This design was run with a modified .lib file in place of the original IHP SG13G2 PDK's. Gate delays, capacitances and power were changed (see the excerpt below), so these are not the results of the original IHP SG13G2. The PDK's .lef, .gds and wire RC files are unchanged.

==> src/rtl/riscv_fetch_queue_pkg.sv <==
// Shared constants and entry layout for the instruction-fetch front end.
package riscv_fetch_queue_pkg;
    localparam int DEFAULT_XLEN = 32;
    localparam int INSTR_W = 32;
    localparam logic [DEFAULT_XLEN-1:0] DEFAULT_RESET_PC = '0;
    localparam int PC_STEP = 4;

    typedef struct packed {
        logic [DEFAULT_XLEN-1:0] addr;
        logic [INSTR_W-1:0]      instr;
    } fetch_entry_t;
endpackage

==> src/rtl/riscv_fetch_queue_if.sv <==
// Memory request/response, redirect and decode hand-off signals of the fetch front end.
interface riscv_fetch_queue_if
    import riscv_fetch_queue_pkg::*;
#(
    parameter int XLEN  = DEFAULT_XLEN,
    parameter int DEPTH = 4
);
    localparam int CW = $clog2(DEPTH + 1);

    logic               mem_req_valid;
    logic               mem_req_ready;
    logic [XLEN-1:0]    mem_req_addr;
    logic               mem_rsp_valid;
    logic [INSTR_W-1:0] mem_rsp_data;
    logic               redirect_valid;
    logic [XLEN-1:0]    redirect_pc;
    logic               instr_valid;
    logic               instr_ready;
    logic [INSTR_W-1:0] instr;
    logic [XLEN-1:0]    instr_addr;
    logic [CW-1:0]      count;

    modport master (
        output mem_req_valid, mem_req_addr, instr_valid, instr, instr_addr, count,
        input  mem_req_ready, mem_rsp_valid, mem_rsp_data, redirect_valid, redirect_pc, instr_ready
    );

    modport slave (
        input  mem_req_valid, mem_req_addr, instr_valid, instr, instr_addr, count,
        output mem_req_ready, mem_rsp_valid, mem_rsp_data, redirect_valid, redirect_pc, instr_ready
    );
endinterface

==> src/rtl/riscv_fetch_queue_fifo.sv <==
// Purpose: synchronous FIFO with flush, head output and occupancy count.
// Latency: a pushed entry is visible at the head the cycle after the push.
// Backpressure: push into a full FIFO is honoured only alongside a pop; flush wins over both.
module riscv_fetch_queue_fifo #(
    parameter int WIDTH = 64,
    parameter int DEPTH = 4
) (
    input  logic                         clk,
    input  logic                         reset,
    input  logic                         push,
    input  logic [WIDTH-1:0]             push_dat,
    input  logic                         pop,
    input  logic                         flush,
    output logic                         head_vld,
    output logic [WIDTH-1:0]             head_dat,
    output logic [$clog2(DEPTH+1)-1:0]   count
);
    localparam int AW = $clog2(DEPTH);
    localparam int CW = $clog2(DEPTH + 1);

    logic [WIDTH-1:0] mem [DEPTH];
    logic [AW-1:0]    wr_ptr;
    logic [AW-1:0]    rd_ptr;
    logic             do_push;
    logic             do_pop;

    assign head_vld = (count != '0);
    assign do_pop   = pop && head_vld;
    assign do_push  = push && ((count != CW'(DEPTH)) || do_pop);
    // Empty head reads as zero so downstream never sees stale storage.
    assign head_dat = head_vld ? mem[rd_ptr] : '0;

    always_ff @(posedge clk or posedge reset) begin
        if (reset) begin
            wr_ptr <= '0;
            rd_ptr <= '0;
            count  <= '0;
        end else if (flush) begin
            wr_ptr <= '0;
            rd_ptr <= '0;
            count  <= '0;
        end else begin
            if (do_push) wr_ptr <= wr_ptr + AW'(1);
            if (do_pop)  rd_ptr <= rd_ptr + AW'(1);
            count <= count + CW'(do_push) - CW'(do_pop);
        end
    end

    always_ff @(posedge clk) begin
        if (do_push && !flush) mem[wr_ptr] <= push_dat;
    end
endmodule

==> src/rtl/riscv_fetch_queue.sv <==
// Purpose: PC generator plus prefetch queue; tags returned words with their fetch address.
// Latency: response to instr_valid in 1 cycle; redirect takes effect on the next edge.
// Backpressure: requests are credit-limited so responses always find a free slot.
module riscv_fetch_queue
    import riscv_fetch_queue_pkg::*;
#(
    parameter int              XLEN     = DEFAULT_XLEN,
    parameter int              DEPTH    = 4,
    parameter logic [XLEN-1:0] RESET_PC = XLEN'(DEFAULT_RESET_PC)
) (
    input logic                 clk,
    input logic                 reset,
    riscv_fetch_queue_if.master bus
);
    localparam int CW = $clog2(DEPTH + 1);
    localparam logic [XLEN-1:0] STEP = XLEN'(PC_STEP);

    typedef struct packed {
        logic [XLEN-1:0]    addr;
        logic [INSTR_W-1:0] instr;
    } entry_t;

    logic [XLEN-1:0] fetch_pc;
    logic [XLEN-1:0] rsp_pc;
    logic [XLEN-1:0] redirect_target;
    logic [CW-1:0]   outstanding;
    logic [CW-1:0]   outstanding_nxt;
    logic [CW-1:0]   drop;
    logic [CW-1:0]   count_q;
    logic [CW:0]     credit_used;
    logic            req_fire;
    logic            rsp_keep;
    logic            head_vld;
    entry_t          push_entry;
    entry_t          head_entry;

    assign redirect_target = {bus.redirect_pc[XLEN-1:2], 2'b00};
    assign credit_used     = {1'b0, count_q} + {1'b0, outstanding};

    // Every issued request reserves a queue slot until its response lands.
    assign bus.mem_req_valid = !reset && !bus.redirect_valid && (credit_used < (CW+1)'(DEPTH));
    assign bus.mem_req_addr  = fetch_pc;
    assign req_fire          = bus.mem_req_valid && bus.mem_req_ready;
    assign rsp_keep          = bus.mem_rsp_valid && !bus.redirect_valid && (drop == '0);
    assign outstanding_nxt   = outstanding + CW'(req_fire) - CW'(bus.mem_rsp_valid);
    assign push_entry        = '{addr: rsp_pc, instr: bus.mem_rsp_data};

    always_ff @(posedge clk or posedge reset) begin
        if (reset) begin
            fetch_pc    <= RESET_PC;
            rsp_pc      <= RESET_PC;
            outstanding <= '0;
            drop        <= '0;
        end else begin
            outstanding <= outstanding_nxt;
            if (bus.redirect_valid) begin
                // Everything still in flight belongs to the abandoned path.
                fetch_pc <= redirect_target;
                rsp_pc   <= redirect_target;
                drop     <= outstanding_nxt;
            end else begin
                if (req_fire) fetch_pc <= fetch_pc + STEP;
                if (rsp_keep) rsp_pc <= rsp_pc + STEP;
                if (bus.mem_rsp_valid && (drop != '0)) drop <= drop - CW'(1);
            end
        end
    end

    riscv_fetch_queue_fifo #(
        .WIDTH ($bits(entry_t)),
        .DEPTH (DEPTH)
    ) u_fetch_fifo (
        .clk      (clk),
        .reset    (reset),
        .push     (rsp_keep),
        .push_dat (push_entry),
        .pop      (bus.instr_valid && bus.instr_ready),
        .flush    (bus.redirect_valid),
        .head_vld (head_vld),
        .head_dat (head_entry),
        .count    (count_q)
    );

    assign bus.instr_valid = head_vld;
    assign bus.instr       = head_entry.instr;
    assign bus.instr_addr  = head_entry.addr;
    assign bus.count       = count_q;
endmodule

==> src/flat_wrapper.sv <==
// flat-port wrapper written by rule: the top's interface ports become plain ports
module riscv_fetch_queue_flat import riscv_fetch_queue_pkg::*;
#(
    parameter int              XLEN     = DEFAULT_XLEN,
    parameter int              DEPTH    = 4,
    parameter logic [XLEN-1:0] RESET_PC = XLEN'(DEFAULT_RESET_PC)
)
  (clk, reset, bus_mem_req_valid, bus_mem_req_addr, bus_instr_valid, bus_instr, bus_instr_addr, bus_count, bus_mem_req_ready, bus_mem_rsp_valid, bus_mem_rsp_data, bus_redirect_valid, bus_redirect_pc, bus_instr_ready);
  riscv_fetch_queue_if #(.XLEN(XLEN), .DEPTH(DEPTH)) bus_i ();
  input logic clk;
  input logic reset;
  output wire logic [$bits(bus_i.mem_req_valid)-1:0] bus_mem_req_valid;
  output wire logic [$bits(bus_i.mem_req_addr)-1:0] bus_mem_req_addr;
  output wire logic [$bits(bus_i.instr_valid)-1:0] bus_instr_valid;
  output wire logic [$bits(bus_i.instr)-1:0] bus_instr;
  output wire logic [$bits(bus_i.instr_addr)-1:0] bus_instr_addr;
  output wire logic [$bits(bus_i.count)-1:0] bus_count;
  input wire logic [$bits(bus_i.mem_req_ready)-1:0] bus_mem_req_ready;
  input wire logic [$bits(bus_i.mem_rsp_valid)-1:0] bus_mem_rsp_valid;
  input wire logic [$bits(bus_i.mem_rsp_data)-1:0] bus_mem_rsp_data;
  input wire logic [$bits(bus_i.redirect_valid)-1:0] bus_redirect_valid;
  input wire logic [$bits(bus_i.redirect_pc)-1:0] bus_redirect_pc;
  input wire logic [$bits(bus_i.instr_ready)-1:0] bus_instr_ready;
  assign bus_mem_req_valid = bus_i.mem_req_valid;
  assign bus_mem_req_addr = bus_i.mem_req_addr;
  assign bus_instr_valid = bus_i.instr_valid;
  assign bus_instr = bus_i.instr;
  assign bus_instr_addr = bus_i.instr_addr;
  assign bus_count = bus_i.count;
  assign bus_i.mem_req_ready = bus_mem_req_ready;
  assign bus_i.mem_rsp_valid = bus_mem_rsp_valid;
  assign bus_i.mem_rsp_data = bus_mem_rsp_data;
  assign bus_i.redirect_valid = bus_redirect_valid;
  assign bus_i.redirect_pc = bus_redirect_pc;
  assign bus_i.instr_ready = bus_instr_ready;
  riscv_fetch_queue #(.XLEN(XLEN), .DEPTH(DEPTH), .RESET_PC(RESET_PC)) u_core (.clk(clk), .reset(reset), .bus(bus_i));
endmodule
==> config.mk <==
export PLATFORM = ihp-sg13g2
export DESIGN_NAME = riscv_fetch_queue_flat
export DESIGN_NICKNAME = d
export VERILOG_FILES = /design/src/rtl/riscv_fetch_queue_pkg.sv /design/src/rtl/riscv_fetch_queue_if.sv /design/src/rtl/riscv_fetch_queue_fifo.sv /design/src/rtl/riscv_fetch_queue.sv /design/src/flat_wrapper.sv
export SDC_FILE = /design/constraint.sdc
export NUM_CORES = 1
export LEC_CHECK = 0
export ABC_AREA = 1
export CAP_MARGIN = 10
export CORE_ASPECT_RATIO = 1.2
export CORE_MARGIN = 25
export CORE_UTILIZATION = 42
export DETAILED_ROUTE_END_ITERATION = 8
export DONT_BUFFER_PORTS = 1
export HOLD_SLACK_MARGIN = 0.06
export LIB_FILES = /design/modified/sg13g2_stdcell_typ_1p20V_25C.lib
export PLACE_DENSITY_LB_ADDON = 0.25
export SKIP_LAST_GASP = 1
export SYNTH_ARGS = -nofsm -noshare
export SYNTH_HDL_FRONTEND = slang
export SYNTH_SLANG_ARGS = --single-unit
==> constraint.sdc <==
create_clock -name clk -period 7 [get_ports clk]
set_input_delay 1.05 -clock clk [delete_from_list [all_inputs] [get_ports clk]]
set_output_delay 1.05 -clock clk [all_outputs]
set_load 0.02 [all_outputs]
==> ihp-sg13g2_excerpts/config.mk <==
# Some lines of ihp-sg13g2/config.mk
# A value set with ?= is a default, which the design's own settings replace.
export DONT_USE_CELLS += \
sg13g2_lgcp_1 \
sg13g2_sighold \
sg13g2_slgcp_1 \
sg13g2_dfrbp_2
export IO_PLACER_V ?= Metal2
export IO_PLACER_H ?= Metal3
export CORE_MARGIN ?= 17.5
export PLACE_DENSITY ?= 0.65
export MIN_ROUTING_LAYER    ?= Metal2
export MAX_ROUTING_LAYER    ?= Metal5
==> ihp-sg13g2_excerpts/tech.lef <==
# Some lines of ihp-sg13g2/lef/sg13g2_tech.lef
LAYER Metal2
  TYPE ROUTING ;
  DIRECTION VERTICAL ;
  PITCH 0.48 ;
  WIDTH 0.20 ;
END Metal2
LAYER Metal3
  TYPE ROUTING ;
  DIRECTION HORIZONTAL ;
  PITCH 0.42 ;
  WIDTH 0.20 ;
END Metal3
LAYER Metal4
  TYPE ROUTING ;
  DIRECTION VERTICAL ;
  PITCH 0.48 ;
  WIDTH 0.20 ;
END Metal4
LAYER Metal5
  TYPE ROUTING ;
  DIRECTION HORIZONTAL ;
  PITCH 0.42 ;
  WIDTH 0.20 ;
END Metal5
# Some lines of ihp-sg13g2/lef/sg13g2_stdcell.lef
SITE CoreSite
  CLASS CORE ;
  SIZE 0.48 BY 3.78 ;
END CoreSite
==> ihp-sg13g2_excerpts/setRC.tcl <==
# Some lines of ihp-sg13g2/setRC.tcl
# kohm/um and pF/um, for estimates until the routed wires are extracted.
set_layer_rc -layer Metal2 -resistance 2.53519E-03 -capacitance 1.69121E-04
set_layer_rc -layer Metal3 -resistance 1.54329E-03 -capacitance 1.82832E-04
set_layer_rc -layer Metal4 -resistance 6.31424E-04 -capacitance 1.66454E-04
set_layer_rc -layer Metal5 -resistance 6.84051E-04 -capacitance 8.57431E-05
set_wire_rc -signal -resistance 2.07259E-03 -capacitance 1.73072E-04
set_wire_rc -clock -resistance 2.48603E-03 -capacitance 1.44812E-04
==> ihp-sg13g2_excerpts/modified/cells.lib <==
/* modified .lib: these are not the original PDK's values */
/* Excerpt of the modified library that the flow read. Cells: for some kinds of gate, the type with
   the most instances after synthesis of run 1. Some cells of the worst setup path after synthesis
   of run 1 are included. Delay tables are given for some arcs of that path, cut to the rows and
   columns near its slews and loads. The other tables are samples, cut to their first index points.
   Other cells, attributes and tables are omitted. */
/* /design/modified/sg13g2_stdcell_typ_1p20V_25C.lib (modified) */
library (sg13g2_stdcell_typ_1p20V_25C) {
  delay_model : table_lookup;
  capacitive_load_unit (1,pf);
  leakage_power_unit : "1pW";
  time_unit : "1ns";
  voltage_unit : "1V";
  nom_voltage : 1.2;
  power_lut_template (POWER_7x7ds1) {
    variable_1 : input_transition_time;
    variable_2 : total_output_net_capacitance;
  }
  lu_table_template (TIMING_DELAY_7x7ds1) {
    variable_1 : input_net_transition;
    variable_2 : total_output_net_capacitance;
  }
  power_lut_template (passive_POWER_7x1ds1) {
    variable_1 : input_transition_time;
  }
  cell (sg13g2_a21oi_1) {
    area : 9.072;
    cell_leakage_power : 107.608;
    pin (Y) {
      direction : "output";
      function : "!((A1*A2)+B1)";
      max_capacitance : 0.3;
      timing () {
        related_pin : "A1";
        timing_sense : negative_unate;
        timing_type : combinational;
        cell_rise (TIMING_DELAY_7x7ds1) {
          index_1 ("0.0186, 0.0966, 0.174");
          index_2 ("0.001, 0.0234");
          values ( \
            "0.068958, 0.262693", \
            "0.106792, 0.310408", \
            "0.127503, 0.350524" \
          );
        }
      }
      internal_power () {
        related_pin : "B1";
        rise_power (POWER_7x7ds1) {
          index_1 ("0.0186, 0.0966");
          index_2 ("0.001, 0.0234");
          values ( \
            "0.00242526, 0.00290915", \
            "0.00236097, 0.00264001" \
          );
        }
      }
    }
    pin (A1) {
      direction : "input";
      capacitance : 0.00355643;
    }
    pin (A2) {
      direction : "input";
      capacitance : 0.0035984;
    }
    pin (B1) {
      direction : "input";
      capacitance : 0.00339638;
    }
  }
  cell (sg13g2_and2_1) {
    area : 9.072;
    cell_leakage_power : 88.0704;
    pin (X) {
      direction : "output";
      function : "(A*B)";
      max_capacitance : 0.3;
    }
    pin (A) {
      direction : "input";
      capacitance : 0.00244086;
    }
    pin (B) {
      direction : "input";
      capacitance : 0.00243468;
    }
  }
  cell (sg13g2_and2_2) {
    area : 10.8864;
    pin (X) {
      direction : "output";
      function : "(A*B)";
      max_capacitance : 0.6;
      timing () {
        related_pin : "A";
        timing_sense : positive_unate;
        timing_type : combinational;
        cell_rise (TIMING_DELAY_7x7ds1) {
          index_1 ("0.0186, 0.0966, 0.174");
          index_2 ("0.001, 0.0468");
          values ( \
            "0.0763351, 0.148714", \
            "0.110151, 0.183312", \
            "0.134354, 0.209286" \
          );
        }
      }
    }
    pin (A) {
      direction : "input";
      capacitance : 0.00243709;
    }
    pin (B) {
      direction : "input";
      capacitance : 0.00245109;
    }
  }
  cell (sg13g2_buf_1) {
    area : 7.2576;
    cell_leakage_power : 116.936;
    pin (X) {
      direction : "output";
      function : "A";
      max_capacitance : 0.3;
    }
    pin (A) {
      direction : "input";
      capacitance : 0.00307821;
    }
  }
  cell (sg13g2_buf_8) {
    area : 23.5872;
    pin (X) {
      direction : "output";
      function : "A";
      max_capacitance : 2.4;
      timing () {
        related_pin : "A";
        timing_sense : positive_unate;
        timing_type : combinational;
        cell_rise (TIMING_DELAY_7x7ds1) {
          index_1 ("0.0186, 0.0966");
          index_2 ("0.001, 0.1872");
          values ( \
            "0.0514008, 0.118414", \
            "0.0861842, 0.154279" \
          );
        }
      }
    }
    pin (A) {
      direction : "input";
      capacitance : 0.0116495;
    }
  }
  cell (sg13g2_dfrbpq_1) {
    area : 48.9888;
    cell_leakage_power : 510.516;
    pin (Q) {
      direction : "output";
      function : "IQ";
      max_capacitance : 0.3;
      timing () {
        related_pin : "CLK";
        timing_sense : non_unate;
        timing_type : rising_edge;
        cell_rise (TIMING_DELAY_7x7ds1) {
          index_1 ("0.0186, 0.0966");
          index_2 ("0.0234, 0.039");
          values ( \
            "0.245927, 0.294008", \
            "0.288269, 0.336479" \
          );
        }
      }
    }
    pin (CLK) {
      direction : "input";
      capacitance : 0.00398834;
      internal_power () {
        rise_power (passive_POWER_7x1ds1) {
          index_1 ("0.0186, 0.0966, 0.174");
          values ( \
            "0.00972118, 0.00938124, 0.00940447" \
          );
        }
      }
    }
    pin (D) {
      direction : "input";
      capacitance : 0.00204425;
    }
    pin (RESET_B) {
      direction : "input";
      capacitance : 0.00732479;
    }
    ff (IQ,IQN) {
      clear : "RESET_B'";
      clocked_on : "CLK";
      next_state : "D";
    }
  }
  cell (sg13g2_inv_1) {
    area : 5.4432;
    cell_leakage_power : 45.3623;
    pin (Y) {
      direction : "output";
      function : "!(A)";
      max_capacitance : 0.3;
    }
    pin (A) {
      direction : "input";
      capacitance : 0.00306817;
    }
  }
  cell (sg13g2_inv_2) {
    area : 7.2576;
    pin (Y) {
      direction : "output";
      function : "!(A)";
      max_capacitance : 0.6;
      timing () {
        related_pin : "A";
        timing_sense : negative_unate;
        timing_type : combinational;
        cell_rise (TIMING_DELAY_7x7ds1) {
          index_1 ("0.0186, 0.0966, 0.174");
          index_2 ("0.001, 0.0468, 0.078");
          values ( \
            "0.0271803, 0.128139, 0.193874", \
            "0.0511685, 0.192608, 0.260979", \
            "0.0628163, 0.24336, 0.319936" \
          );
        }
      }
    }
    pin (A) {
      direction : "input";
      capacitance : 0.00607212;
    }
  }
  cell (sg13g2_mux2_1) {
    area : 18.144;
    cell_leakage_power : 165.047;
    pin (X) {
      direction : "output";
      function : "(!S*A0)+(S*A1)";
      max_capacitance : 0.3;
      timing () {
        related_pin : "A0";
        timing_sense : positive_unate;
        timing_type : combinational;
        cell_rise (TIMING_DELAY_7x7ds1) {
          index_1 ("0.0186, 0.0966, 0.174");
          index_2 ("0.001, 0.0234");
          values ( \
            "0.0855388, 0.162", \
            "0.12399, 0.200812", \
            "0.150155, 0.227944" \
          );
        }
      }
    }
    pin (A0) {
      direction : "input";
      capacitance : 0.00364252;
    }
    pin (A1) {
      direction : "input";
      capacitance : 0.00377884;
    }
    pin (S) {
      direction : "input";
      capacitance : 0.00661591;
    }
  }
  cell (sg13g2_nand2_1) {
    area : 7.2576;
    cell_leakage_power : 53.6221;
    pin (Y) {
      direction : "output";
      function : "!(A*B)";
      max_capacitance : 0.3;
    }
    pin (A) {
      direction : "input";
      capacitance : 0.00386715;
    }
    pin (B) {
      direction : "input";
      capacitance : 0.00399068;
    }
  }
  cell (sg13g2_nand2_2) {
    area : 10.8864;
    pin (Y) {
      direction : "output";
      function : "!(A*B)";
      max_capacitance : 0.6;
      timing () {
        related_pin : "A";
        timing_sense : negative_unate;
        timing_type : combinational;
        cell_fall (TIMING_DELAY_7x7ds1) {
          index_1 ("0.0186, 0.0966, 0.174, 0.3294");
          index_2 ("0.001, 0.0468");
          values ( \
            "0.0449696, 0.208149", \
            "0.078836, 0.275214", \
            "0.0979442, 0.333466", \
            "0.123664, 0.425116" \
          );
        }
      }
    }
    pin (A) {
      direction : "input";
      capacitance : 0.00749277;
    }
    pin (B) {
      direction : "input";
      capacitance : 0.00765559;
    }
  }
  cell (sg13g2_nor2_1) {
    area : 7.2576;
    cell_leakage_power : 54.7295;
    pin (Y) {
      direction : "output";
      function : "!(A+B)";
      max_capacitance : 0.3;
      internal_power () {
        related_pin : "B";
        rise_power (POWER_7x7ds1) {
          index_1 ("0.0186, 0.0966");
          index_2 ("0.001, 0.0234");
          values ( \
            "0.00218997, 0.00259958", \
            "0.00210819, 0.00235125" \
          );
        }
      }
    }
    pin (A) {
      direction : "input";
      capacitance : 0.00325353;
    }
    pin (B) {
      direction : "input";
      capacitance : 0.00312339;
    }
  }
  cell (sg13g2_nor4_2) {
    area : 21.7728;
    pin (Y) {
      direction : "output";
      function : "!(A+B+C+D)";
      max_capacitance : 0.6;
      timing () {
        related_pin : "D";
        timing_sense : negative_unate;
        timing_type : combinational;
        cell_rise (TIMING_DELAY_7x7ds1) {
          index_1 ("0.0186, 0.0966, 0.174");
          index_2 ("0.001, 0.0468");
          values ( \
            "0.0684925, 0.373905", \
            "0.0951909, 0.402084", \
            "0.114851, 0.43212" \
          );
        }
      }
    }
    pin (A) {
      direction : "input";
      capacitance : 0.006162;
    }
    pin (B) {
      direction : "input";
      capacitance : 0.00611736;
    }
    pin (C) {
      direction : "input";
      capacitance : 0.0060691;
    }
    pin (D) {
      direction : "input";
      capacitance : 0.00592135;
    }
  }
  cell (sg13g2_o21ai_1) {
    area : 9.072;
    cell_leakage_power : 91.1808;
    pin (Y) {
      direction : "output";
      function : "!((A1+A2)*B1)";
      max_capacitance : 0.3;
      timing () {
        related_pin : "A1";
        timing_sense : negative_unate;
        timing_type : combinational;
        cell_rise (TIMING_DELAY_7x7ds1) {
          index_1 ("0.0186, 0.0966");
          index_2 ("0.001, 0.0234");
          values ( \
            "0.0815466, 0.272825", \
            "0.116325, 0.312359" \
          );
        }
      }
    }
    pin (A1) {
      direction : "input";
      capacitance : 0.00377614;
    }
    pin (A2) {
      direction : "input";
      capacitance : 0.00374147;
    }
    pin (B1) {
      direction : "input";
      capacitance : 0.00359479;
    }
  }
  cell (sg13g2_tiehi) {
    area : 7.2576;
    cell_leakage_power : 51.0982;
    pin (L_HI) {
      direction : "output";
      function : "1";
    }
  }
  cell (sg13g2_xnor2_1) {
    area : 14.5152;
    cell_leakage_power : 192.819;
    pin (Y) {
      direction : "output";
      function : "!(A^B)";
      max_capacitance : 0.3;
      timing () {
        related_pin : "A";
        timing_sense : non_unate;
        timing_type : combinational;
        cell_rise (TIMING_DELAY_7x7ds1) {
          index_1 ("0.0186, 0.0966");
          index_2 ("0.001, 0.0234, 0.039");
          values ( \
            "0.0614676, 0.210649, 0.312272", \
            "0.0925897, 0.246999, 0.349033" \
          );
        }
      }
    }
    pin (A) {
      direction : "input";
      capacitance : 0.00713967;
    }
    pin (B) {
      direction : "input";
      capacitance : 0.00646215;
    }
  }
}
Results with the modified .lib:
=== Word-level counts from Yosys, hierarchy flattened ===
Memories as Yosys holds them, arrays and structs flattened.
Index checks and enable logic that the tools add are counted.

* Order comparisons: 1
* Reductions and logical operators: 21
* Add/subtract/negate cells: 10
* Multiplexer cells: 14
* Equal/unequal tests: 1

{| class="wikitable"
|+ Operators by type and width
! kind !! count
|-
| $mux 32 || 4
|-
| $add 32x3->32 const B || 2
|-
| $mux 64 || 1
|-
| $logic_and 1x1->1 || 10
|-
| $reduce_bool 2->1 || 5
|-
| $mux 3 || 3
|-
| $mux 2 || 4
|-
| $add 3x1->3 || 2
|-
| $reduce_bool 3->1 || 2
|-
| $sub 3x1->3 || 2
|-
| $add 2x1->2 const B || 2
|-
| $add 3x3->4 || 1
|-
| $lt 4x3->1 const B || 1
|-
| $logic_not 3->1 || 1
|-
| $ne 3x3->1 const B || 1
|-
| $sub 3x1->3 const B || 1
|-
| $logic_not 1->1 || 2
|-
| $mux 1 || 2
|-
| $logic_or 1x1->1 || 1
|}

* Register bits: 77
* Memories: 1
* Output and inout bits: 101
* Memory bits (writable): 256
* Bits of input ports: 70

{| class="wikitable"
|+ Memories
! name !! depth !! width !! rd ports !! clocked after memory_dff !! wr ports !! RTL line !! RTL
|-
| u_core.u_fetch_fifo.mem || 4 || 64 || 1 || 0 || 1 || riscv_fetch_queue_fifo.sv:21 || <nowiki>logic [WIDTH-1:0] mem [DEPTH];</nowiki>
|}

=== Depth between registers and ports, before layout ===
Gate-level depths: netlist of run 1.

* Word-level depth: 8
* Gate-level depth with buffers: 30
* Gate-level depth less buffers: 19

=== Hierarchy ===
A second synthesis of run 1 with hierarchy kept.

* Cell total of the unflattened synthesis: 1972
* Area total of the unflattened synthesis: 30546.1 sq um

{| class="wikitable"
|+ Modules (own cells, without submodules)
! module !! area each (sq um) !! seq. area each (sq um) !! instances !! cells an instance
|-
| riscv_fetch_queue_fifo || 23592.0 || 12884.1 || 1 || 1502
|-
| riscv_fetch_queue || 6954.1 || 3233.3 || 1 || 470
|}

=== Worst setup path after synthesis of run 1 ===
No wires, ideal clock.

* Path kind: register -> register
* Start point: register u_core.fetch_pc[2] (netlist: u_core.bus.mem_req_addr[2])
* End point: register u_core.fetch_pc[28] (netlist: u_core.bus.mem_req_addr[28])
* Clock period less this slack: 3186 ps
* Required time: 6870 ps
* Stages on the path, launching flop included: 25
* Arrival: 3056 ps
* Path slack: 3814 ps
* Cells stage by stage: dfrbpq_1 > and3_2 > buf_8 > nand2_2 > nor3_2 > and3_2 > buf_8 > nand2_2 > nor4_2 > nand2_2 > nor4_2 > nand2_2 > nor4_2 > and3_1 > buf_4 > and3_2 > buf_8 > and2_2 > buf_8 > nand2_2 > inv_4 > nor2_2 > nor3_2 > nor3_2 > inv_2

* Word-level cells in the longest chain between the ends: 3

{| class="wikitable"
|+ RTL lines
! item !! RTL line !! RTL
|-
| start, declared || riscv_fetch_queue.sv:23 || <nowiki>logic [XLEN-1:0] fetch_pc;</nowiki>
|-
| start signal, assigned || riscv_fetch_queue.sv:58 || <nowiki>fetch_pc <= redirect_target;</nowiki>
|-
| start signal, assigned || riscv_fetch_queue.sv:62 || <nowiki>if (req_fire) fetch_pc <= fetch_pc + STEP;</nowiki>
|-
| $add 32x3->32 || riscv_fetch_queue.sv:62 ||
|-
| $mux 32 || riscv_fetch_queue.sv:62 ||
|-
| $mux 32 || riscv_fetch_queue.sv:56 || <nowiki>if (bus.redirect_valid) begin</nowiki>
|}

No other way between the ends. The select of a mux whose other input is x is not followed.
A chain may end at the register's enable or synchronous reset.

=== Final worst setup path of run 1 ===
* Start point: input port bus_mem_rsp_valid
* End point: memory u_core.u_fetch_fifo.mem[2][15]

* Word-level cells in the longest chain between the ends: 6

{| class="wikitable"
|+ RTL lines
! item !! RTL line !! RTL
|-
| start, declared || flat_wrapper.sv:19 || <nowiki>input wire logic [$bits(bus_i.mem_rsp_valid)-1:0] bus_mem_rsp_valid;</nowiki>
|-
| $logic_and 1x1->1 (2 in series) || riscv_fetch_queue.sv:44 || <nowiki>assign rsp_keep = bus.mem_rsp_valid && !bus.redirect_valid && (drop == '0);</nowiki>
|-
| $logic_and 1x1->1 || riscv_fetch_queue_fifo.sv:29 || <nowiki>assign do_push = push && ((count != CW'(DEPTH)) || do_pop);</nowiki>
|-
| $logic_and 1x1->1 || riscv_fetch_queue_fifo.sv:50 || <nowiki>if (do_push && !flush) mem[wr_ptr] <= push_dat;</nowiki>
|-
| $mux 1 || riscv_fetch_queue_fifo.sv:50 ||
|-
| $mux 1 (implied by the code) || riscv_fetch_queue_fifo.sv:50 ||
|-
| end, declared || riscv_fetch_queue_fifo.sv:21 ||
|}

No other way between the ends.

=== Use of the excerpt's cells after synthesis of run 1 ===
{| class="wikitable"
|+ Instances and area
! library cell !! count !! area (sq um)
|-
| inv_1 || 383 || 2084.7
|-
| a21oi_1 || 376 || 3411.1
|-
| dfrbpq_1 || 321 || 15725.4
|-
| nor2_1 || 293 || 2126.5
|-
| buf_1 || 146 || 1059.6
|-
| o21ai_1 || 131 || 1188.4
|-
| nand2_1 || 102 || 740.3
|-
| mux2_1 || 63 || 1143.1
|-
| and2_1 || 21 || 190.5
|-
| xnor2_1 || 14 || 203.2
|-
| nand2_2 || 5 || 54.4
|-
| buf_8 || 4 || 94.3
|-
| nor4_2 || 3 || 65.3
|-
| and2_2 || 1 || 10.9
|-
| inv_2 || 1 || 7.3
|-
| tiehi || 1 || 7.3
|-
| other types (19) || 170 || 1853.7
|-
| total || 2035 || 29966.0
|}

=== Cell delays on the worst setup path before layout of run 1 ===
No wires, ideal clock.

* Path kind: register -> register
* Launch clock arrival: 0.0000 ns

{| class="wikitable"
|+ Arc by arc
! library cell !! timing arc !! transitions !! slew at the input (ns) !! fanout !! load capacitance (pF) !! cell delay (ns) !! output arrival (ns)
|-
| dfrbpq_1 || CLK->Q || rise->rise || 0.0000 || 6 || 0.0338 || 0.2679 || 0.2679
|-
| and3_2 || A->X || rise->rise || 0.1608 || 1 || 0.0118 || 0.1775 || 0.4455
|-
| buf_8 || A->X || rise->rise || 0.0504 || 3 || 0.0175 || 0.0715 || 0.5170
|-
| nand2_2 || A->Y || rise->fall || 0.0219 || 3 || 0.0153 || 0.0976 || 0.6146
|-
| nor3_2 || C->Y || fall->rise || 0.1208 || 3 || 0.0125 || 0.1415 || 0.7561
|-
| and3_2 || A->X || rise->rise || 0.1389 || 1 || 0.0118 || 0.1702 || 0.9264
|-
| buf_8 || A->X || rise->rise || 0.0496 || 3 || 0.0175 || 0.0712 || 0.9976
|-
| nand2_2 || A->Y || rise->fall || 0.0218 || 4 || 0.0148 || 0.0958 || 1.0933
|-
| nor4_2 || D->Y || fall->rise || 0.1184 || 3 || 0.0178 || 0.2141 || 1.3075
|-
| nand2_2 || A->Y || rise->fall || 0.2367 || 2 || 0.0088 || 0.1528 || 1.4602
|-
| nor4_2 || D->Y || fall->rise || 0.1169 || 3 || 0.0173 || 0.2108 || 1.6710
|-
| nand2_2 || A->Y || rise->fall || 0.2327 || 3 || 0.0152 || 0.1884 || 1.8594
|-
| nor4_2 || D->Y || fall->rise || 0.1462 || 4 || 0.0157 || 0.2082 || 2.0676
|-
| and3_1 || A->X || rise->rise || 0.2220 || 1 || 0.0052 || 0.1582 || 2.2258
|-
| buf_4 || A->X || rise->rise || 0.0430 || 4 || 0.0113 || 0.0850 || 2.3108
|-
| and3_2 || A->X || rise->rise || 0.0275 || 1 || 0.0118 || 0.1274 || 2.4382
|-
| buf_8 || A->X || rise->rise || 0.0490 || 4 || 0.0113 || 0.0687 || 2.5069
|-
| and2_2 || A->X || rise->rise || 0.0191 || 1 || 0.0118 || 0.0937 || 2.6006
|-
| buf_8 || A->X || rise->rise || 0.0423 || 3 || 0.0140 || 0.0667 || 2.6672
|-
| nand2_2 || A->Y || rise->fall || 0.0200 || 2 || 0.0176 || 0.1050 || 2.7723
|-
| inv_4 || A->Y || fall->rise || 0.1298 || 2 || 0.0093 || 0.0664 || 2.8387
|-
| nor2_2 || B->Y || rise->fall || 0.0543 || 1 || 0.0058 || 0.0400 || 2.8786
|-
| nor3_2 || C->Y || fall->rise || 0.0489 || 1 || 0.0062 || 0.0868 || 2.9654
|-
| nor3_2 || C->Y || rise->fall || 0.0870 || 1 || 0.0060 || 0.0538 || 3.0192
|-
| inv_2 || A->Y || fall->rise || 0.0419 || 1 || 0.0020 || 0.0369 || 3.0560
|}

* Arrival: 3.0560 ns
* Required time: 6.8698 ns
* Path slack: 3.8138 ns

Results with the modified .lib:
==> results of run 1 <==
routing by layer:
layer | vias to the layer above | wire length, um
Metal3 | 149 | 26460
Metal1 | 7059 | -
Metal5 | - | 0
Metal4 | 0 | 877
Metal2 | 5681 | 28560
power by group through the flow:
stage / Clock [mW] / Sequential (mW) / Combinational [mW]
3_3_place_gp: 0 / 2.65 / 1.22
6_report: 1.99 / 2.64 / 1.22
3_5_place_dp: 0 / 2.66 / 1.24
5_1_grt: 2.08 / 2.67 / 1.39
2_1_floorplan: 0 / 2.59 / 0.970
4_1_cts: 2.01 / 2.64 / 1.25
state kept, by name (all words and copies together) (netlist names):
register and count:
u_core.u_fetch_fifo.wr_ptr 2, u_core.u_fetch_fifo.rd_ptr 2, u_core.rsp_pc 30, u_core.u_fetch_fifo.count 3, u_core.bus.mem_req_addr 30, u_core.drop 3, u_core.outstanding 3, u_core.u_fetch_fifo.mem 248
worst paths after layout:
kind	cells after the start	end	from	slack [ns]
max	11	u_core.u_fetch_fifo.mem[2][15]$_DFFE_PP_	bus_mem_rsp_valid	2.94
min	1	u_core.u_fetch_fifo.mem[1][52]$_DFFE_PP_	u_core.u_fetch_fifo.mem[1][52]$_DFFE_PP_	0.36
max reg2reg	12	u_core.u_fetch_fifo.mem[2][15]$_DFFE_PP_	u_core.drop[0]$_DFFE_PP0P_	2.97
min reg2reg	1	u_core.u_fetch_fifo.mem[1][52]$_DFFE_PP_	u_core.u_fetch_fifo.mem[1][52]$_DFFE_PP_	0.36
max in group asynchronous	4	u_core.rsp_pc[29]$_DFFE_PP0P_	reset	5.04
min in group asynchronous	1	u_core.bus.mem_req_addr[17]$_DFFE_PP0P_	reset	1.14
metrics by stage:
stage | cells | util (%)
finish | 2344 | 48.42
detailed placement | 2285 | 44.73
global placement | 2285 | 44.73
global route | 2344 | 48.42
floorplan | 2285 | -
CTS | 2344 | 48.42
synthesized netlist by cell type, drive strengths merged:
| master | n | area (um2) |
|---|---|---|
| and3 | 18 | 228.6 |
| buf | 161 | 1265 |
| nor2 | 296 | 2159 |
| inv | 385 | 2103 |
| and2 | 22 | 201.4 |
| nor2b | 7 | 63.50 |
| dfrbpq | 321 | 15730 |
| xor2 | 5 | 72.58 |
| o21ai | 131 | 1188 |
| a21o | 1 | 12.70 |
| nand2 | 107 | 794.7 |
| mux2 | 63 | 1143 |
| nand3 | 3 | 27.22 |
| and4 | 3 | 43.55 |
| nand4 | 1 | 10.89 |
| tielo | 1 | 7.258 |
| nand2b | 21 | 190.5 |
| a22oi | 16 | 173.6 |
| nor3 | 57 | 560.6 |
| xnor2 | 14 | 203.2 |
| nor4 | 6 | 97.98 |
| a221oi | 19 | 275.8 |
| tiehi | 1 | 7.258 |
| a21oi | 376 | 3411 |
cell families after synthesis:
| family | after synthesis |
|---|---|
| compound gates | 543 |
| xor+xnor | 19 |
| buf+inv | 546 |
| flops | 321 |
| other cells | 2 |
| mux | 63 |
| simple gates | 541 |
critical path, cell delays in order:
cell     delay [ns]
nand2_1        0.27
nor2_1         0.46
nand2_1        0.31
inv_1          0.31
nand3_1        0.88
buf_1          0.26
buf_1          0.15
buf_1          0.16
buf_1          0.16
nor2_1         0.10
a21oi_1        0.07
final cells by class:
class,instances,area share [%]
Inverter,385,6.131
Clock buffer,58,7.565
Multi-Input combinational cell,1166,31.66
Timing Repair Buffer,161,3.407
Tie cell,252,5.332
Clock inverter,1,0.05290
Sequential cell,321,45.85
==> metrics.txt, run 1 <==
gate count after technology mapping ~2000; post-place setup slack ~2.6 ns; simple logic cell fraction of the synthesized area around 15%; CTS Buf Count 50; status finished clean; Final HPWL DP 43270 um; Clk Latency, worst-skew pair 0.28 ns; crit share post-route 58.04%; layer with the highest usage Metal2; CTS Sinks 321; fin. max-slew vios 0; fin crit period 4.063 ns; complex-gate fraction of the synthesized area 16.89%; Max Cap Violations 0; via count around 13000; Register Area ~0.016 mm2; Worst Hold Slack 0.3619 ns; synth warn 1; most frequent cells in the layout 383 x inv_1, 376 x a21oi_1, 321 x dfrbpq_1; Initial Util a little over two fifths; Sw Share a little under a third; TAP cells 0; largest net degree at the start of global routing between 80 and 90; remaining antenna violation count 0; per-cell routed wire length between 20 and 25 um; design area around 0.034 mm2; xor and xnor area share after synthesis 0.9203%; P per Cell Area 170.4 mW/mm2; RSZ-0062 raised after global routing false; setup bufs post-CTS 0; endpoints failing setup 0; f_max between 200 and 250 MHz; vias in the first global route ~13000; Metal2 Use GR 17.35%; Internal roughly 4 mW; Cell Area, Placed around 0.032 mm2; area of the multi-input gates about 0.011 mm2; initial antenna violation count 0; slew margin rel. ~64%; Area growth syn-to-layout 14.45%; final hold violations 0; sequential cell area fraction in the yosys report a little over half; share of power burned in registers 45.2%; setup ws final 2.937 ns; combinational group share of total power 20.8%; max-fanout violation count 0; Site Rows between 70 and 80; DRT iter0 DRCs 552; overall routing resource usage between 7 and 8%; drt pass-1 iters 5; clock slew at reported path FFs roughly 0.020 ns; Hold-fix buffers, CTS 0; largest family of logic cells by synthesized area compound AO/OA/AOI/OAI gates; Netlist cell types 35; global-route wire length before repair approximately 90000 um; post-synthesis mux area share between 3 and 4%; Max rail drop VDD around 2.8 mV; post-CTS sizing 0; Psw 1.754 mW; synthesized flop and latch total 321; Horiz. Die Dim between 200 and 300 um; Hold WC Path Type reg -> reg; die area ~0.10 mm2; Post-Syn Area approximately 0.03 mm2; RD Place Congestion ~0.52; CP startpoint kind input port; share of cells above drive strength 1 3.626%; Crit Path Max Fanout 8; port bufs 0; Total Neg Setup Slack 0 ns; CORE AREA between 0.07 and 0.08 mm2; Clock Skew between 0.007 and 0.008 ns; most common cell after layout, fill and taps aside inv_1; I/O pin count roughly 170; Design Power ~5.8 mW; CTS Root Cell buf_16; worst-margin pin slew 0.9080 ns; via/cell ratio 5.499; Metal4 GRT Util less than 1%; Worst Setup End Kind flop; H-tree levels 3; leakage roughly 2200 nW; CTS tree built; DR DRC count 0; clock network fraction of design power about a third; final net count roughly 2400; synthesized area per cell 14.73 um2; Required @ worst endpoint slightly above 7 ns; Die Span Y roughly 340 um; diode count 0; GRT overflow 0; clock tree buffer depth 3; crit path DAT 4.19 ns; Routed WL 55900 um; Crit Path Category in -> reg; layout filler cell count approximately 4200; Metal3 Use GR between 10% and 20%
(Power assumes the default switching activity.)
==> run 2, diff against run 1 <==
==> constraint.sdc (replaced) <==
create_clock -name clk -period 4.1 [get_ports clk]
set_input_delay 0.615 -clock clk [delete_from_list [all_inputs] [get_ports clk]]
set_output_delay 0.615 -clock clk [all_outputs]
set_load 0.02 [all_outputs]
Results with the modified .lib:
==> metrics.txt, run 2 (synthesis results as in run 1) <==
status finished clean; crit-path cells and3_2 -> nand2_2 -> nor3_2 -> and3_2 -> nand2_2 -> nor4_2 -> nand2_2 -> nor4_2 -> nand2_2 -> nor4_2 -> and3_1 -> and3_2 -> and2_2 -> nand2_2 -> inv_4 -> nor2_2 -> nor3_2 -> nor3_2 -> inv_2; max reg flops 248 (unchanged); CTS tree built; I/O pin count 171 (unchanged); DR DRC count 0 (unchanged); most common cell after layout, fill and taps aside inv_1; P per Cell Area 290.1 mW/mm2 (+70%); Critical Path Max Stage Delay 0.33 ns (-0.55 ns); endpoints failing setup 0 (unchanged); Required @ worst endpoint 4.24 ns (-2.89 ns); Clock Skew 0.008067 ns (+0.0003141 ns); port bufs 0 (unchanged); Total Neg Setup Slack 0 ns (unchanged); diode count 0 (unchanged); GRT overflow 0 (unchanged); Reg with most FFs u_core.u_fetch_fifo.mem; fin. max-slew vios 0 (unchanged); CTS Root Cell buf_16; leakage 2163 nW (-0.10%); crit share post-route approximately four fifths; H-tree levels 3 (unchanged); Routed WL 55510 um (-0.70%); final hold violations 0 (unchanged); largest net degree at the start of global routing 89 (unchanged); Crit Path Max Fanout 6 (-2); CP dominant cell by count nand2_2; final net count 2423 (+0.66%); clock tree buffer depth 3 (unchanged); most frequent cells in the layout 383 x inv_1, 376 x a21oi_1, 321 x dfrbpq_1; Hold WC Path Type reg -> reg; Crit Path Category reg -> reg; Horiz. Die Dim 293.8 um (unchanged); post-CTS sizing 0 (unchanged); global-route wire length before repair 87560 um (about the same); post-place setup slack 0.7283 ns (-1.905 ns); CORE AREA 0.07083 mm2 (unchanged); vias in the first global route 13218 (+0.30%); Worst Setup End Kind flop; worst-margin pin slew 0.4061 ns (-0.5019 ns); drt pass-1 iters 4 (-1); Final HPWL DP 43540 um (+0.62%); setup bufs post-CTS 0 (unchanged); DRT iter0 DRCs 487 (-12%); CP startpoint kind flop; Die Span Y 342.6 um (unchanged); Max Cap Violations 0 (unchanged); per-cell routed wire length 23.52 um (-1.4%); Clk Latency, worst-skew pair 0.28 ns (about the same); final std cells w/o fill 2360 (+0.68%); max-fanout violation count 0 (unchanged); f_max 299.0 MHz; CTS Buf Count 50 (unchanged); Hold-fix buffers, CTS 0 (unchanged); DP Cell Count 2301 (+0.70%); via/cell ratio 5.506 (+0.12%); crit path DAT 3.49 ns (-0.70 ns); initial antenna violation count 0 (unchanged); setup ws final 0.7558 ns (-2.182 ns); fin crit period around 3.3 ns; RSZ-0062 raised after global routing false; remaining antenna violation count 0 (unchanged); share of cells above drive strength 1 3.898% (+0.27 points); area of the multi-input gates 0.01086 mm2 (unchanged); CP max-delay cell dfrbpq_1; Initial Util 42.31% (unchanged); design area 0.03443 mm2 (+0.39%); layout filler cell count 4200 (-0.90%); Area growth syn-to-layout 14.90%; via count 12993 (+0.81%); TAP cells 0 (unchanged); CTS Sinks 321 (unchanged); die area 0.1007 mm2 (unchanged); Cell Area, Placed 0.03182 mm2 (+0.42%); clock slew at reported path FFs 0.03 ns (about the same); Max rail drop VDD 4.639 mV (+67%); overall routing resource usage 7.277% (-0.050 points); Worst Hold Slack 0.3598 ns (-0.002054 ns); RD Place Congestion 0.5192 (-0.46%); Site Rows 77 (unchanged); slew margin rel. 83.80% (+20 points); Register Area 0.01573 mm2 (unchanged)
==> run 2: cell count changes in the layout (fill, tap and decap cells not counted), sizes merged <==
cell / change
buf: +16
==> run 2: layer usage <==
| metal | vias to the layer above | routed length (um) | GRT usage (%) |
|---|---|---|---|
| Metal2 | 5694 | 28280 | 17.08 |
| Metal5 | - | 49 | 0 |
| Metal1 | 7091 | - | - |
| Metal4 | 3 | 1165 | 0.09381 |
| Metal3 | 205 | 26010 | 12.35 |
==> run 2: final timing paths <==
check | startpoint | end | slack, ns | cells past startpoint
max | u_core.bus.mem_req_addr[2]$_DFFE_PP0P_ | u_core.bus.mem_req_addr[28]$_DFFE_PP0P_ | 0.76 | 19
min | u_core.u_fetch_fifo.mem[1][7]$_DFFE_PP_ | u_core.u_fetch_fifo.mem[1][7]$_DFFE_PP_ | 0.36 | 1
max reg2reg | u_core.bus.mem_req_addr[2]$_DFFE_PP0P_ | u_core.bus.mem_req_addr[28]$_DFFE_PP0P_ | 0.76 | 19
min reg2reg | u_core.u_fetch_fifo.mem[1][7]$_DFFE_PP_ | u_core.u_fetch_fifo.mem[1][7]$_DFFE_PP_ | 0.36 | 1
max in group asynchronous | reset | u_core.bus.mem_req_addr[3]$_DFFE_PP0P_ | 2.46 | 4
min in group asynchronous | reset | u_core.bus.mem_req_addr[18]$_DFFE_PP0P_ | 0.78 | 1
==> run 2: metrics by stage <==
stage	utilization, %	total power [mW]
final	48.61	9.988
after global placement	44.92	6.622
after floorplan	-	6.079
after CTS	48.61	10.09
after detailed placement	44.92	6.668
after global routing	48.61	10.47
==> run 2: layout make-up <==
type / instances / area share (%)
clock buffer: 58 / 7.535
clock inverter: 1 / 0.05270
inverter: 385 / 6.107
multi-input combinational: 1166 / 31.54
sequential: 321 / 45.67
tie: 252 / 5.312
timing repair buffer: 177 / 3.784
==> run 2: where the power goes <==
part	total [mW]	switching, mW	internal, mW
Clock	3.39	1.26	2.14
Combinational	2.09	1.46	0.630
Sequential	4.50	0.279	4.22
Total	9.99	3.00	6.99
==> run 2: critical path, delay by kind of cell, from the launching register on <==
kind / cells / cell delay, ns
and+or+nand+nor: 17 / 2.76
DFF: 1 / 0.33
buffers and inverters: 2 / 0.11
==> run 3, diff against run 2 <==
==> constraint.sdc (replaced) <==
create_clock -name clk -period 3.5 [get_ports clk]
set_input_delay 0.525 -clock clk [delete_from_list [all_inputs] [get_ports clk]]
set_output_delay 0.525 -clock clk [all_outputs]
set_load 0.02 [all_outputs]
Results with the modified .lib:
==> metrics.txt, run 3 (synthesis results as in run 1) <==
H-tree levels 3 (unchanged); Hold Crit Endpoint u_core.u_fetch_fifo.count[0]$_DFF_PP0_; crit share post-route 89.20% (+7.6 points); crit path DAT 3.27 ns (-0.22 ns); reg2reg setup slack 0.38 ns (-0.38 ns); Final HPWL DP 43980 um (+1.0%); vias in the first global route 13145 (-0.55%); clock tree buffer depth 3 (unchanged); Reg2Reg Depth 19 (unchanged); Worst R2R Start u_core.bus.mem_req_addr[3]$_DFFE_PP0P_; Clk Latency, worst-skew pair 0.28 ns (about the same); Critical R2R Capture u_core.bus.mem_req_addr[28]$_DFFE_PP0P_; status finished clean; CTS Root Cell buf_16; remaining antenna violation count 0 (unchanged); f_max 320.3 MHz (+7.1%); critical path's top delay family simple AND/OR/NAND/NOR gates; crit-path cells and3_2 -> nand2_2 -> nor3_2 -> and3_2 -> nand2_2 -> nor4_2 -> nand2_2 -> nor4_2 -> nand2_2 -> nor4_2 -> and3_1 -> and3_2 -> and2_2 -> nand2_2 -> inv_4 -> nor2_2 -> nor3_2 -> nor3_2 -> inv_2; max-fanout violation count 0 (unchanged); most common cell after layout, fill and taps aside inv_1; fin. max-slew vios 0 (unchanged); Hold WC Path Type in -> reg; Area growth syn-to-layout 15.48%; Hold Crit Start bus_redirect_valid; worst-margin pin slew 0.6023 ns (+0.1962 ns); drt pass-1 iters 5 (+1); I/O pin count 171 (unchanged); via count 13008 (+0.12%); global-route wire length before repair 88660 um (+1.3%); TAP cells 0 (unchanged); CTS Buf Count 50 (unchanged); layout filler cell count 4117 (-2.0%); endpoints failing setup 0 (unchanged); Crit Path Max Fanout 5 (-1); initial antenna violation count 0 (unchanged); Total Neg Setup Slack 0 ns (unchanged); share of cells above drive strength 1 4.672% (+0.77 points); diode count 0 (unchanged); CP startpoint kind flop; Max rail drop VDD 5.150 mV (+11%); largest net degree at the start of global routing 89 (unchanged); CTS tree built; final hold violations 0 (unchanged); Finished Core Util 48.85% (+0.24 points); P per Cell Area 338.2 mW/mm2 (+17%); max reg flops 248 (unchanged); Reg with most FFs u_core.u_fetch_fifo.mem; DR DRC count 0 (unchanged); RD Place Congestion 0.5255 (+1.2%); Die Span Y 342.6 um (unchanged); final net count 2439 (+0.66%); clock slew at reported path FFs 0.03 ns (about the same); per-cell routed wire length 23.91 um (+1.7%); port bufs 0 (unchanged); RSZ-0062 raised after global routing false; GRT overflow 0 (unchanged); Max Cap Violations 0 (unchanged); CP dominant cell by count nand2_2; Site Rows 77 (unchanged); Required @ worst endpoint 3.64 ns (-0.60 ns); overall routing resource usage 7.392% (+0.11 points); DRT iter0 DRCs 503 (+3.3%); Initial Util 42.31% (unchanged); Horiz. Die Dim 293.8 um (unchanged); WP buf/inv 2 (unchanged); Clock Skew 0.007085 ns (-0.0009817 ns); CTS Sinks 321 (unchanged); Critical Path Max Stage Delay 0.30 ns (-0.03 ns); leakage 2173 nW (+0.48%); Worst Setup End Kind flop; Crit Path Category reg -> reg; CP max-delay cell dfrbpq_1; most frequent cells in the layout 382 x inv_1, 376 x a21oi_1, 321 x dfrbpq_1; post-CTS sizing 0 (unchanged); Routed WL 56820 um (+2.4%); CORE AREA 0.07083 mm2 (unchanged); Hold Path Depth 1 (unchanged); slew margin rel. 75.98% (-7.8 points); via/cell ratio 5.475 (-0.56%); die area 0.1007 mm2 (unchanged); fin crit period 3.122 ns (-0.2223 ns)
## run 3: cell count changes in the layout (fill, tap and decap cells not counted)
cell   delta
inv_2     +1
buf_1     -2
inv_1     -1
buf_4     +4
buf_2    +14
## run 3: metrics by stage
step	instances	instance area (um2)	setup WS, ns	total power, mW	hold slack (ns)
2_1_floorplan	2285	31780	0.3138	7.115	0.3435
3_3_place_gp	2315	31980	0.4018	7.761	0.3542
3_5_place_dp	2315	31980	0.3112	7.823	0.3553
4_1_cts	2374	34590	0.3023	11.82	0.3277
5_1_grt	2376	34600	0.04108	12.29	0.3365
6_report	2376	34600	0.3781	11.70	0.3327
## run 3: final cells by class
class	count	area, um2	area share, %
clock buffers	58	2595	7.498
clock inverters	1	18.14	0.05243
inverters	385	2105	6.082
multi-input cells	1166	10860	31.38
flip-flops and latches	321	15730	45.44
tie cells	252	1829	5.285
repair buffers	193	1473	4.258
## run 3: worst register-to-register path: stages, from the launching register on
cell and delay, ns:
dfrbpq_1 0.30, and3_2 0.21, nand2_2 0.14, nor3_2 0.16
and3_2 0.19, nand2_2 0.14, nor4_2 0.23, nand2_2 0.16
nor4_2 0.23, nand2_2 0.19, nor4_2 0.15, and3_1 0.17
and3_2 0.16, and2_2 0.12, nand2_2 0.13, inv_4 0.07
nor2_2 0.05, nor3_2 0.10, nor3_2 0.06, inv_2 0.04
## run 3: per-layer routing
layer	wire (um)	track usage [%]
Metal2	29490	17.42
Metal3	26600	12.55
Metal4	727	0.02985
Metal5	0	0
## run 3: how the worst max path moves through the flow
stage / from / depth (start not counted) / to / slack (ns)
final: u_core.bus.mem_req_addr[3]$_DFFE_PP0P_ / 19 / u_core.bus.mem_req_addr[28]$_DFFE_PP0P_ / 0.38
after CTS: u_core.bus.mem_req_addr[3]$_DFFE_PP0P_ / 19 / u_core.bus.mem_req_addr[28]$_DFFE_PP0P_ / 0.30
after global routing: u_core.bus.mem_req_addr[3]$_DFFE_PP0P_ / 19 / u_core.bus.mem_req_addr[28]$_DFFE_PP0P_ / 0.04
after detailed placement: u_core.bus.mem_req_addr[3]$_DFFE_PP0P_ / 18 / u_core.bus.mem_req_addr[31]$_DFFE_PP0P_ / 0.31
after global placement: u_core.bus.mem_req_addr[3]$_DFFE_PP0P_ / 19 / u_core.bus.mem_req_addr[28]$_DFFE_PP0P_ / 0.40
after floorplan: u_core.bus.mem_req_addr[2]$_DFFE_PP0P_ / 24 / u_core.bus.mem_req_addr[28]$_DFFE_PP0P_ / 0.31
## run 3: where the power goes
group,switching [mW],internal (mW),total (mW)
clock,1.46,2.50,3.97
sequential,0.329,4.95,5.28
combinational,1.71,0.746,2.46
total,3.50,8.19,11.7
## run 3: timing repair
item                                    4_1_cts  5_1_grt
setup buffers                                 0        2
hold buffers                                  0        0
endpoints found under the setup margin        0        4
